File: src/rtl/tis100_pkg.sv
// Shared constants for the TIS-100 node sequencer: opcodes, next-IP selects, FSM states.
package tis100_pkg;

    localparam int unsigned ACC_W   = 11;
    localparam int unsigned IP_W    = 8;
    localparam int unsigned INSTR_W = 18;
    localparam int unsigned OP_W    = 5;

    localparam logic [OP_W-1:0] OP_NOP    = 5'h00;
    localparam logic [OP_W-1:0] OP_SWP    = 5'h01;
    localparam logic [OP_W-1:0] OP_SAV    = 5'h02;
    localparam logic [OP_W-1:0] OP_NEG    = 5'h03;
    localparam logic [OP_W-1:0] OP_ADD    = 5'h04;
    localparam logic [OP_W-1:0] OP_SUB    = 5'h05;
    localparam logic [OP_W-1:0] OP_MOV    = 5'h06;
    localparam logic [OP_W-1:0] OP_MOV_RD = 5'h08;
    localparam logic [OP_W-1:0] OP_MOV_WR = 5'h09;
    localparam logic [OP_W-1:0] OP_ADD_RD = 5'h0A;
    localparam logic [OP_W-1:0] OP_SUB_RD = 5'h0B;
    localparam logic [OP_W-1:0] OP_JMP    = 5'h10;
    localparam logic [OP_W-1:0] OP_JEZ    = 5'h11;
    localparam logic [OP_W-1:0] OP_JNZ    = 5'h12;
    localparam logic [OP_W-1:0] OP_JGZ    = 5'h13;
    localparam logic [OP_W-1:0] OP_JLZ    = 5'h14;
    localparam logic [OP_W-1:0] OP_JRO    = 5'h15;

    localparam logic [1:0] SEL_INC   = 2'b00;
    localparam logic [1:0] SEL_JADDR = 2'b01;
    localparam logic [1:0] SEL_ABS   = 2'b10;
    localparam logic [1:0] SEL_ZERO  = 2'b11;

    typedef enum logic [1:0] {
        ST_IDLE    = 2'd0,
        ST_RUN     = 2'd1,
        ST_RD_WAIT = 2'd2,
        ST_WR_WAIT = 2'd3
    } state_t;

endpackage

File: src/rtl/jro_clamp.sv
// JRO target: ip + signed acc at 12-bit width, clamped into [0, prog_last].
module jro_clamp
    import tis100_pkg::*;
(
    input  logic [0:IP_W-1]  ip,
    input  logic [0:ACC_W-1] acc,
    input  logic [0:IP_W-1]  prog_last,
    output logic [0:IP_W-1]  target
);

    localparam int unsigned SUM_W = 12;

    logic signed [SUM_W-1:0] sum;
    logic signed [SUM_W-1:0] last_ext;

    always_comb begin
        sum      = $signed({{(SUM_W-IP_W){1'b0}}, ip}) + $signed({{(SUM_W-ACC_W){acc[0]}}, acc});
        last_ext = $signed({{(SUM_W-IP_W){1'b0}}, prog_last});
        if (sum[SUM_W-1]) begin
            target = '0;
        end else if (sum > last_ext) begin
            target = prog_last;
        end else begin
            target = sum[IP_W-1:0];
        end
    end

endmodule

File: src/rtl/tis_node_seq.sv
// TIS-100 node sequencer: decodes the current instruction, picks the next IP and
// runs the port read/write handshakes.
module tis_node_seq
    import tis100_pkg::*;
(
    input  logic               clk,
    input  logic               reset,
    input  logic               run_en,
    input  logic [0:INSTR_W-1] instr,
    input  logic [0:IP_W-1]    ip,
    input  logic [0:IP_W-1]    prog_last,
    input  logic [0:ACC_W-1]   acc,
    input  logic               port_rd_valid,
    input  logic               port_wr_ready,
    output logic [0:1]         jmpCond,
    output logic               jmpInstr,
    output logic [0:IP_W-1]    jAddr,
    output logic               exec_en,
    output logic               port_rd_req,
    output logic               port_wr_req,
    output logic               err_illegal
);

    state_t            state, state_nxt;
    logic [OP_W-1:0]   op;
    logic [IP_W-1:0]   tgt;
    logic [IP_W-1:0]   jro_tgt;
    logic [1:0]        seq_sel;
    logic              acc_zero, acc_neg, taken;
    logic              unused_instr;

    assign op           = instr[0:OP_W-1];
    assign tgt          = instr[INSTR_W-IP_W:INSTR_W-1];
    assign unused_instr = ^instr[OP_W:INSTR_W-IP_W-1];
    assign acc_zero     = (acc == '0);
    assign acc_neg      = acc[0];
    assign seq_sel      = (ip == prog_last) ? SEL_ZERO : SEL_INC;

    jro_clamp u_jro_clamp (
        .ip        (ip),
        .acc       (acc),
        .prog_last (prog_last),
        .target    (jro_tgt)
    );

    always_ff @(posedge clk or negedge reset) begin
        if (!reset) begin
            state <= ST_IDLE;
        end else begin
            state <= state_nxt;
        end
    end

    // Next state and Mealy next-IP/retire decode; IP is held unless something retires.
    always_comb begin
        state_nxt   = state;
        jmpCond     = SEL_JADDR;
        jAddr       = ip;
        jmpInstr    = 1'b0;
        exec_en     = 1'b0;
        port_rd_req = 1'b0;
        port_wr_req = 1'b0;
        err_illegal = 1'b0;
        taken       = 1'b0;
        case (state)
            ST_IDLE: begin
                if (run_en) state_nxt = ST_RUN;
            end
            ST_RUN: begin
                if (!run_en) begin
                    state_nxt = ST_IDLE;
                end else begin
                    exec_en = 1'b1;
                    jmpCond = seq_sel;
                    case (op)
                        OP_NOP, OP_SWP, OP_SAV, OP_NEG, OP_ADD, OP_SUB, OP_MOV: begin
                            exec_en = 1'b1;
                        end
                        OP_MOV_RD, OP_ADD_RD, OP_SUB_RD: begin
                            exec_en   = 1'b0;
                            jmpCond   = SEL_JADDR;
                            state_nxt = ST_RD_WAIT;
                        end
                        OP_MOV_WR: begin
                            exec_en   = 1'b0;
                            jmpCond   = SEL_JADDR;
                            state_nxt = ST_WR_WAIT;
                        end
                        OP_JMP, OP_JEZ, OP_JNZ, OP_JGZ, OP_JLZ: begin
                            jmpInstr = 1'b1;
                            case (op)
                                OP_JEZ:  taken = acc_zero;
                                OP_JNZ:  taken = !acc_zero;
                                OP_JGZ:  taken = !acc_neg && !acc_zero;
                                OP_JLZ:  taken = acc_neg;
                                default: taken = 1'b1;
                            endcase
                            if (taken) begin
                                if (tgt > prog_last) begin
                                    jmpCond     = SEL_ZERO;
                                    err_illegal = 1'b1;
                                end else begin
                                    jmpCond = SEL_ABS;
                                end
                            end
                        end
                        OP_JRO: begin
                            jmpInstr = 1'b1;
                            jmpCond  = SEL_JADDR;
                            jAddr    = jro_tgt;
                        end
                        default: begin
                            err_illegal = 1'b1;
                        end
                    endcase
                end
            end
            ST_RD_WAIT: begin
                port_rd_req = 1'b1;
                if (port_rd_valid) begin
                    exec_en   = 1'b1;
                    jmpCond   = seq_sel;
                    state_nxt = ST_RUN;
                end
            end
            ST_WR_WAIT: begin
                port_wr_req = 1'b1;
                if (port_wr_ready) begin
                    exec_en   = 1'b1;
                    jmpCond   = seq_sel;
                    state_nxt = ST_RUN;
                end
            end
            default: state_nxt = ST_IDLE;
        endcase
    end

endmodule

File: config.mk
export PLATFORM = asap7
export DESIGN_NAME = tis_node_seq
export DESIGN_NICKNAME = d
export VERILOG_FILES = /design/src/rtl/tis100_pkg.sv /design/src/rtl/jro_clamp.sv /design/src/rtl/tis_node_seq.sv
export SDC_FILE = /design/constraint.sdc
export NUM_CORES = 1
export LEC_CHECK = 0
export BUFFER_PORTS_ARGS = -buffer_cell BUFx2_ASAP7_75t_R
export CORE_MARGIN = 1
export CORE_UTILIZATION = 49
export CORNER = BC
export DETAILED_ROUTE_END_ITERATION = 10
export GPL_ROUTABILITY_DRIVEN = 1
export PLACE_DENSITY_LB_ADDON = 0.12
export SLEW_MARGIN = 0
export SYNTH_ARGS = -nofsm -noshare
export SYNTH_HDL_FRONTEND = slang
export SYNTH_SLANG_ARGS = --single-unit
File: constraint.sdc
# times in ps, capacitances in fF
create_clock -name clk -period 1190 [get_ports clk]
set_clock_uncertainty 10 [all_clocks]
set_input_delay 178.5 -clock clk [delete_from_list [all_inputs] [get_ports clk]]
set_output_delay 178.5 -clock clk [all_outputs]
set_load 2 [all_outputs]
==> metrics.md, run 1 <==
| Metric | Value |
|---|---|
| Status | finished clean |
| Worst Tran Pin Value | between 80 and 90 ps |
| DR vias | 2471 |
| Top Metal Used | M5 |
| Post-synth top cells | INVx1 (25), AO21x1 (16), XNOR2x2 (16) |
| Simple-gate share of the synthesized area | 29.7% |
| Starting Density | 50.5% |
| Synthesized instance count | ~240 |
| Clock transition at path regs | 5 ps |
| Placeable Area | between 50 and 60 um2 |
| YS warnings | 1 |
| Multi-input logic area | 23.9 um2 |
| Postcts setup bufs | 0 |
| Total congestion overflow | 0 |
| Fin crit period | roughly 700 ps |
| R2R Path Start | state[0] |
| Fraction of synthesized cell area in xor and xnor cells | 14.9% |
| RSZ-0062 raised after global routing | false |
| Core Util, Final | 59.3% |
| Most flops, register | state |
| Cell Chain, Critical Path | BUFx2 -> NAND2x1 -> FAx1 -> XOR2x2 -> AO21x1 -> AO31x2 -> OA211x2 -> OA31x2 -> OR4x1 -> AO21x2 -> AO32x1 -> OR3x2 -> BUFx2 |
| Fillers | 351 |
| Global-route wire length before repair | 1030 um |
| Lkg Pwr | slightly below 0.02 uW |
| Post-synthesis compound-gate area fraction | roughly 40% |
| Setup ws final | 489 ps |
| Worst setup path class | in2out |
| Max FO, Critical Path | 11 |
| Tot Pwr | roughly 50 uW |
| Critical path's slowest cell | FAx1 |
| Worst VDD drop | 244 uV |
| GRT Util Overall | 8.65% |
| Drt pass-1 iters | 4 |
| CP top delay family | compound AO/OA/AOI/OAI gates |
| Final Hold Vio Count | 0 |
| Top-area cell type share of the netlist area | 9.42% |
| WP buf/inv | 2 |
| Root buffer cell | BUFx2 |
| Max reg flops | 2 |
| Final setup violation count | 0 |
| Adder-Cell Fraction of Synth Area | 3.16% |
| Worst setup SP type | primary input |
| Post-Syn Area | approximately 27 um2 |
| Register area | 0.758 um2 |
| CTS buffer count | 3 |
| Share of layout cells above drive strength 1 | just over 50% |
| Final GP Congestion | 0.557 |
| Inserted Diodes | 0 |
| Routed length on M3 | slightly above 300 um |
| Syn-to-layout area delta | 17.3% |
| Antenna Violating Nets Remaining | 0 |
| # resized after CTS | 0 |
| Post-DP HPWL | 526 um |
| Hold Buf Count CTS | 0 |
| Dominant cell type by area after synthesis | XNOR2x2 |
| Post-synthesis async set-or-reset flop share | 100% |
| M4 WL | 56 um |
| Die ar. | 89.4 um2 |
| Row count | 27 |
| H-tree levels | 1 |
| Syn Area/Cell | 0.113 um2 |
| Main combinational cell family by area after synthesis | compound AO/OA/AOI/OAI gates |
| PortBufs | 59 |
| M2 wire length | ~240 um |
| Chip width | between 9 and 10 um |
| Max Slew Vio Count | 0 |
| Dpl cell area | 31.8 um2 |
| Setup total negative slack | 0 ps |
| Worst-skew pair later-pin latency | 24 ps |
| Cell Pwr Density | 1560 mW/mm2 |
| Reg2reg setup slack | 1032 ps |
| Worst relative slew slack | 74.6% |
| Post-layout instance area | ~32 um2 |
| Worst Setup SP | ip[7] |
| Ys flop type | DFFASRHQNx1 |
| CTS tree | built |
| Yosys reg bits | 2 |
| Most frequent CP cell | BUFx2 |
| Number of global-route vias before repair | 2385 |
| Distinct cells, synth | 44 |
| Final WL | 624 um |
| Final net count | between 300 and 400 |
| Sequential element share of the synthesized area | under 10% |
| Max frequency | 1430 MHz |
| MaxCap Viol Count | 0 |
| Main area contributors after synthesis | XNOR2x2 (9.4%), AO221x1 (5.9%), AO21x1 (5.1%), AND3x1 (4.8%), AND2x2 (4.5%) |
| HP Start | state[1] |
| Drt wl/cell | 1.81 um |
| Drt drc | 0 |
| # clock sinks | 2 |
| CP Data Arrival Time | around 500 ps |
| Crit. End Element | output pin |
| Clock Path Buffers | 2 |
| Worst Hold Class | reg2reg |
| Tcrit/Tclk final | 58.9% |
| DR iter-0 viols | 43 |
| IO Count | 65 |
| Top flop regs | state x2 |
| Pre-CTS setup slack | 490 ps |
| Top-count cell post-synth | INVx1 |
| Pin count of the biggest net entering global routing | 17 |
| Critical Path RT | 1002 ps |
| Via density | 7.18 |
| Die H | approximately 9.5 um |
| Critical Path Max Stage Delay | 62 ps |
metrics by stage:
stage | std cells | hold WS [ps]
2_1_floorplan | 243 | 55.8
3_3_place_gp | 341 | 60.6
3_5_place_dp | 341 | 59.6
4_1_cts | 344 | 61.1
5_1_grt | 344 | 64.0
6_report | 344 | 62.3
final cells by class:
cell class	count	share of cell area [%]
Inverter	25	3.42
Timing Repair Buffer	59	13.5
Sequential cell	2	2.37
Tie cell	2	0.274
Multi-Input combinational cell	199	74.9
Tap cell	54	4.92
Clock buffer	3	0.684
routing by layer:
metal | GRT usage, % | up-vias
M1 | - | 991
M2 | 19.2 | 1323
M4 | 2.31 | 27
M5 | 1.74 | 0
M6 | 0 | 0
M7 | 0 | -
M3 | 18.3 | 130
final timing paths:
path	cells past startpoint	to
max	13	jAddr[7]
min	2	state[1]
min reg2reg	2	state[1]
max in group asynchronous	1	state[1]
min in group asynchronous	1	state[0]
max reg2reg	3	state[1]
kinds of logic after synthesis:
logic type	Yosys count
AND/OR/NAND/NOR	84
other	1
AO/OA/AOI/OAI	84
flip-flops	2
buffers and inverters	40
XOR/XNOR	25
adder cells (fa/ha/maj)	6
cell usage in the layout (no fill, tap or decap), types with 4 or more instances in the layout:
cell type	n
AO22x1	4
OR4x1	4
AND4x2	7
AO32x1	6
OAI21x1	4
OR3x1	4
NOR2x1	12
XNOR2x2	16
OA21x2	12
MAJx2	5
AOI211x1	5
XOR2x2	5
BUFx2	62
NAND2x1	12
AOI221x1	4
AND3x1	15
OA211x2	6
AND2x2	14
AO21x1	16
AO221x1	11
INVx1	25
power breakdown:
part	switching [uW]	leakage (uW)	total, uW	internal (uW)
Combinational	21.2	0.0190	42.8	21.5
Sequential	0.361	0.000221	2.41	2.05
Clock	1.34	0.000130	4.62	3.29
worst register-to-register path, stage delays in order (launching register included):
cell and delay (ps):
DFFASRHQNx1 51, INVx1 24, AND3x1 36, AO32x1 22
(Power assumes the default switching activity.)
==> run 2, diff against run 1 <==
ABC_AREA = 1   (was unset)
clock period = 600 ps   (was 1190 ps; I/O delays follow)
==> metrics.md, run 2 <==
| Metric | Value |
|---|---|
| Dpl cell area | 39.9 um2 (was 31.8 um2) |
| Switch Pwr | 97.8 uW (was 22.9 uW) |
| Post-layout instance area | 40.1 um2 (was 32.0 um2) |
| Final non-filler cell total | 455 (was 344) |
| Most common cell after layout, fill and taps aside | BUFx2 (unchanged) |
| Syn-to-layout area delta | 12.8% (was 17.3%) |
| Tcrit/Tclk final | between 80% and 90% |
| Post-Syn Area | 35.5 um2 (was 27.3 um2) |
| Worst setup path class | in2out (unchanged) |
| IO Count | 65 (unchanged) |
| Internal power | 84.4 uW (was 26.9 uW) |
| CP top delay family | simple AND/OR/NAND/NOR gates (was compound AO/OA/AOI/OAI gates) |
| Register area | 0.758 um2 (unchanged) |
| Cell Pwr Density | 4540 mW/mm2 (was 1560 mW/mm2) |
| Post-synth top cells | INVx1 (51), NOR2x1 (51), NAND2x1 (42) (was INVx1 (25), AO21x1 (16), XNOR2x2 (16)) |
| Critical path's slowest cell | AND2x2 (was FAx1) |
| Dpl cells | 452 (was 341) |
| CP Data Arrival Time | 387 ps (was 513 ps) |
| Worst-skew pair later-pin latency | 24 ps (about the same) |
| Ys flop type | DFFASRHQNx1 (unchanged) |
| Syn Area/Cell | 0.103 um2 (was 0.113 um2) |
| YS warnings | 1 (unchanged) |
| Antenna Violating Nets Remaining | 0 (unchanged) |
| Max frequency | 2050 MHz |
| Top-area cell type share of the netlist area | 13.5% (was 9.42%) |
| Final Hold Vio Count | 0 (unchanged) |
| Net switching fraction of the power | 53.7% (was 46.0%) |
| Final net count | 446 (was 343) |
| Most frequent cells in the layout | BUFx2 (62), INVx1 (51), NOR2x1 (51) (was BUFx2 (62), INVx1 (25), XNOR2x2 (16), AO21x1 (16), AND3x1 (15)) |
| Die H | 10.5 um (was 9.46 um) |
| Final WL | 692 um (was 624 um) |
| Status | finished clean (unchanged) |
| Chip width | 10.5 um (was 9.46 um) |
| Max FO, Critical Path | 13 (was 11) |
| Sequential fraction of design power | 8.1% (was 4.8%) |
| Setup total negative slack | 0 ps (unchanged) |
| Distinct cells, synth | 38 (was 44) |
| Critical Path Max Stage Delay | 25 ps (was 62 ps) |
| Yosys reg bits | 2 (unchanged) |
| CTS buffer count | 3 (unchanged) |
| Total congestion overflow | 0 (unchanged) |
| WP buf/inv | 4 (was 2) |
| Pin count of the biggest net entering global routing | 14 (was 17) |
| GRT Util Overall | 7.91% (was 8.65%) |
| Worst relative slew slack | 83.6% (was 74.6%) |
| Number of global-route vias before repair | 2733 (was 2385) |
| # resized after CTS | 0 (unchanged) |
| Dominant cell type by area after synthesis | OAI21x1 (was XNOR2x2) |
| Multi-input logic area | 30.4 um2 (was 23.9 um2) |
| Most flops, register | state (unchanged) |
| CTS tree | built (unchanged) |
| Clock power frac | 5.0% (was 9.3%) |
| Fillers | 450 (was 351) |
| Die ar. | 111 um2 (was 89.4 um2) |
| Root buffer cell | BUFx2 (unchanged) |
| Share of layout cells above drive strength 1 | 34.9% (was 50.7%) |
| DR iter-0 viols | 23 (was 43) |
| MaxCap Viol Count | 0 (unchanged) |
| Final GP Congestion | 0.569 (was 0.557) |
| Worst setup SP type | primary input (unchanged) |
| Post-DP HPWL | 645 um (was 526 um) |
| H-tree levels | 1 (unchanged) |
| Top flop regs | state x2 (unchanged) |
| Final setup violation count | 0 (unchanged) |
| Clock Path Buffers | 2 (unchanged) |
| Clock transition at path regs | 5 ps (about the same) |
| Worst Hold Class | in2async (was reg2reg) |
| Post-synthesis async set-or-reset flop share | 100% (unchanged) |
| Placeable Area | 71.0 um2 (was 53.9 um2) |
| Fin crit period | 487 ps |
| Worst Tran Pin Value | 52.5 ps (was 81.2 ps) |
| Starting Density | 50.1% (was 50.5%) |
| Hold Buf Count CTS | 0 (unchanged) |
| Global-route wire length before repair | 1160 um (was 1030 um) |
| PortBufs | 59 (unchanged) |
| RSZ-0062 raised after global routing | false (unchanged) |
| Inserted Diodes | 0 (unchanged) |
| DR vias | 2817 (was 2471) |
| Max reg flops | 2 (unchanged) |
| Drt wl/cell | 1.52 um (was 1.81 um) |
| Main area contributors after synthesis | OAI21x1 (13%), NOR2x1 (13%), XOR2x2 (11%), NAND2x1 (10%), AOI21x1 (9.2%) (was XNOR2x2 (9.4%), AO221x1 (5.9%), AO21x1 (5.1%), AND3x1 (4.8%), AND2x2 (4.5%)) |
| Gate power share | 86.9% (was 85.9%) |
| Max Slew Vio Count | 0 (unchanged) |
| Cell Chain, Critical Path | BUFx2 -> NAND2x2 -> FAx1 -> INVx1 -> NOR2x2 -> NAND2x2 -> INVx1 -> AOI21x1 -> NAND2x1 -> AOI21x1 -> NOR2x1 -> NAND2x1 -> NOR2x1 -> AOI21x1 -> NAND2x2 -> AND2x2 -> OAI21x1 -> BUFx2 (was BUFx2 -> NAND2x1 -> FAx1 -> XOR2x2 -> AO21x1 -> AO31x2 -> OA211x2 -> OA31x2 -> OR4x1 -> AO21x2 -> AO32x1 -> OR3x2 -> BUFx2) |
| Crit. End Element | output pin (unchanged) |
| Critical Path RT | 500 ps (was 1002 ps) |
| Via density | 6.19 (was 7.18) |
| Drt pass-1 iters | 3 (was 4) |
| Worst VDD drop | 1160 uV (was 244 uV) |
| Synthesized instance count | 344 (was 242) |
| # clock sinks | 2 (unchanged) |
| Row count | 31 (was 27) |
| Postcts setup bufs | 0 (unchanged) |
| Lkg Pwr | 0.0251 uW (was 0.0194 uW) |
| Sequential element share of the synthesized area | 2.13% (was 2.78%) |
| Drt drc | 0 (unchanged) |
[run 2: cell type report]
class	instances	share of cell area, %
Tap cell	62	4.51
Clock buffer	3	0.545
Inverter	55	6.18
Sequential cell	2	1.89
Timing Repair Buffer	59	10.7
Tie cell	2	0.218
Multi-Input combinational cell	272	75.9
[run 2: final timing paths]
path	from	end	slack, ps	cells after the start
worst max-delay path	ip[7]	jAddr[7]	113	18
worst min-delay path	reset	state[0]	48	1
worst min register to register	state[0]	state[0]	58	2
max in group asynchronous	reset	state[1]	521	1
worst max register to register	state[0]	state[0]	386	8
min in group clk	state[0]	state[0]	58	2
[run 2: cells by family (layout without fill, tap and decap cells)]
family | count (synthesis) | count (layout) | synth area share, %
buf+inv | 69 | 117 | 12.1
flops | 2 | 2 | 2.13
fa+ha+maj | 4 | 4 | 1.68
other cells | 1 | 2 | 0.123
xor+xnor | 33 | 33 | 15.0
compound gates | 96 | 96 | 30.8
simple gates | 139 | 139 | 38.2
[run 2: routing by layer]
metal	up-vias	track usage [%]	wire length, um
M7	-	0	0
M6	0	0	0
M3	129	14.6	308
M5	0	2.10	27
M4	32	1.76	57
M1	1191	-	-
M2	1465	19.9	299
[run 2: power by group through the flow]
stage,clock (uW),sequential (uW),combinational [uW]
global route,9.81,15.3,166
global placement,0,15.0,158
floorplan,0,11.8,140
CTS,9.18,14.9,159
finish,9.08,14.8,158
detailed placement,0,14.9,159
[run 2: worst reg2reg max path: cells and delay by family (launching register included)]
kind	cells	stage delay, ps
DFF	1	57
AOI/OAI and AO/OA	2	44
buffers and inverters	3	40
and+or+nand+nor	3	49
[run 2: through the flow]
| stage | setup slack [ps] | hold slack (ps) | power (uW) | util [%] |
|---|---|---|---|---|
| 6_report | 113 | 48.3 | 182 | 56.5 |
| 5_1_grt | 101 | 47.4 | 191 | 56.5 |
| 4_1_cts | 115 | 48.2 | 183 | 56.5 |
| 3_5_place_dp | 116 | 58.2 | 174 | 56.2 |
| 3_3_place_gp | 118 | 58.3 | 173 | 56.2 |
| 2_1_floorplan | 170 | 55.1 | 152 | - |
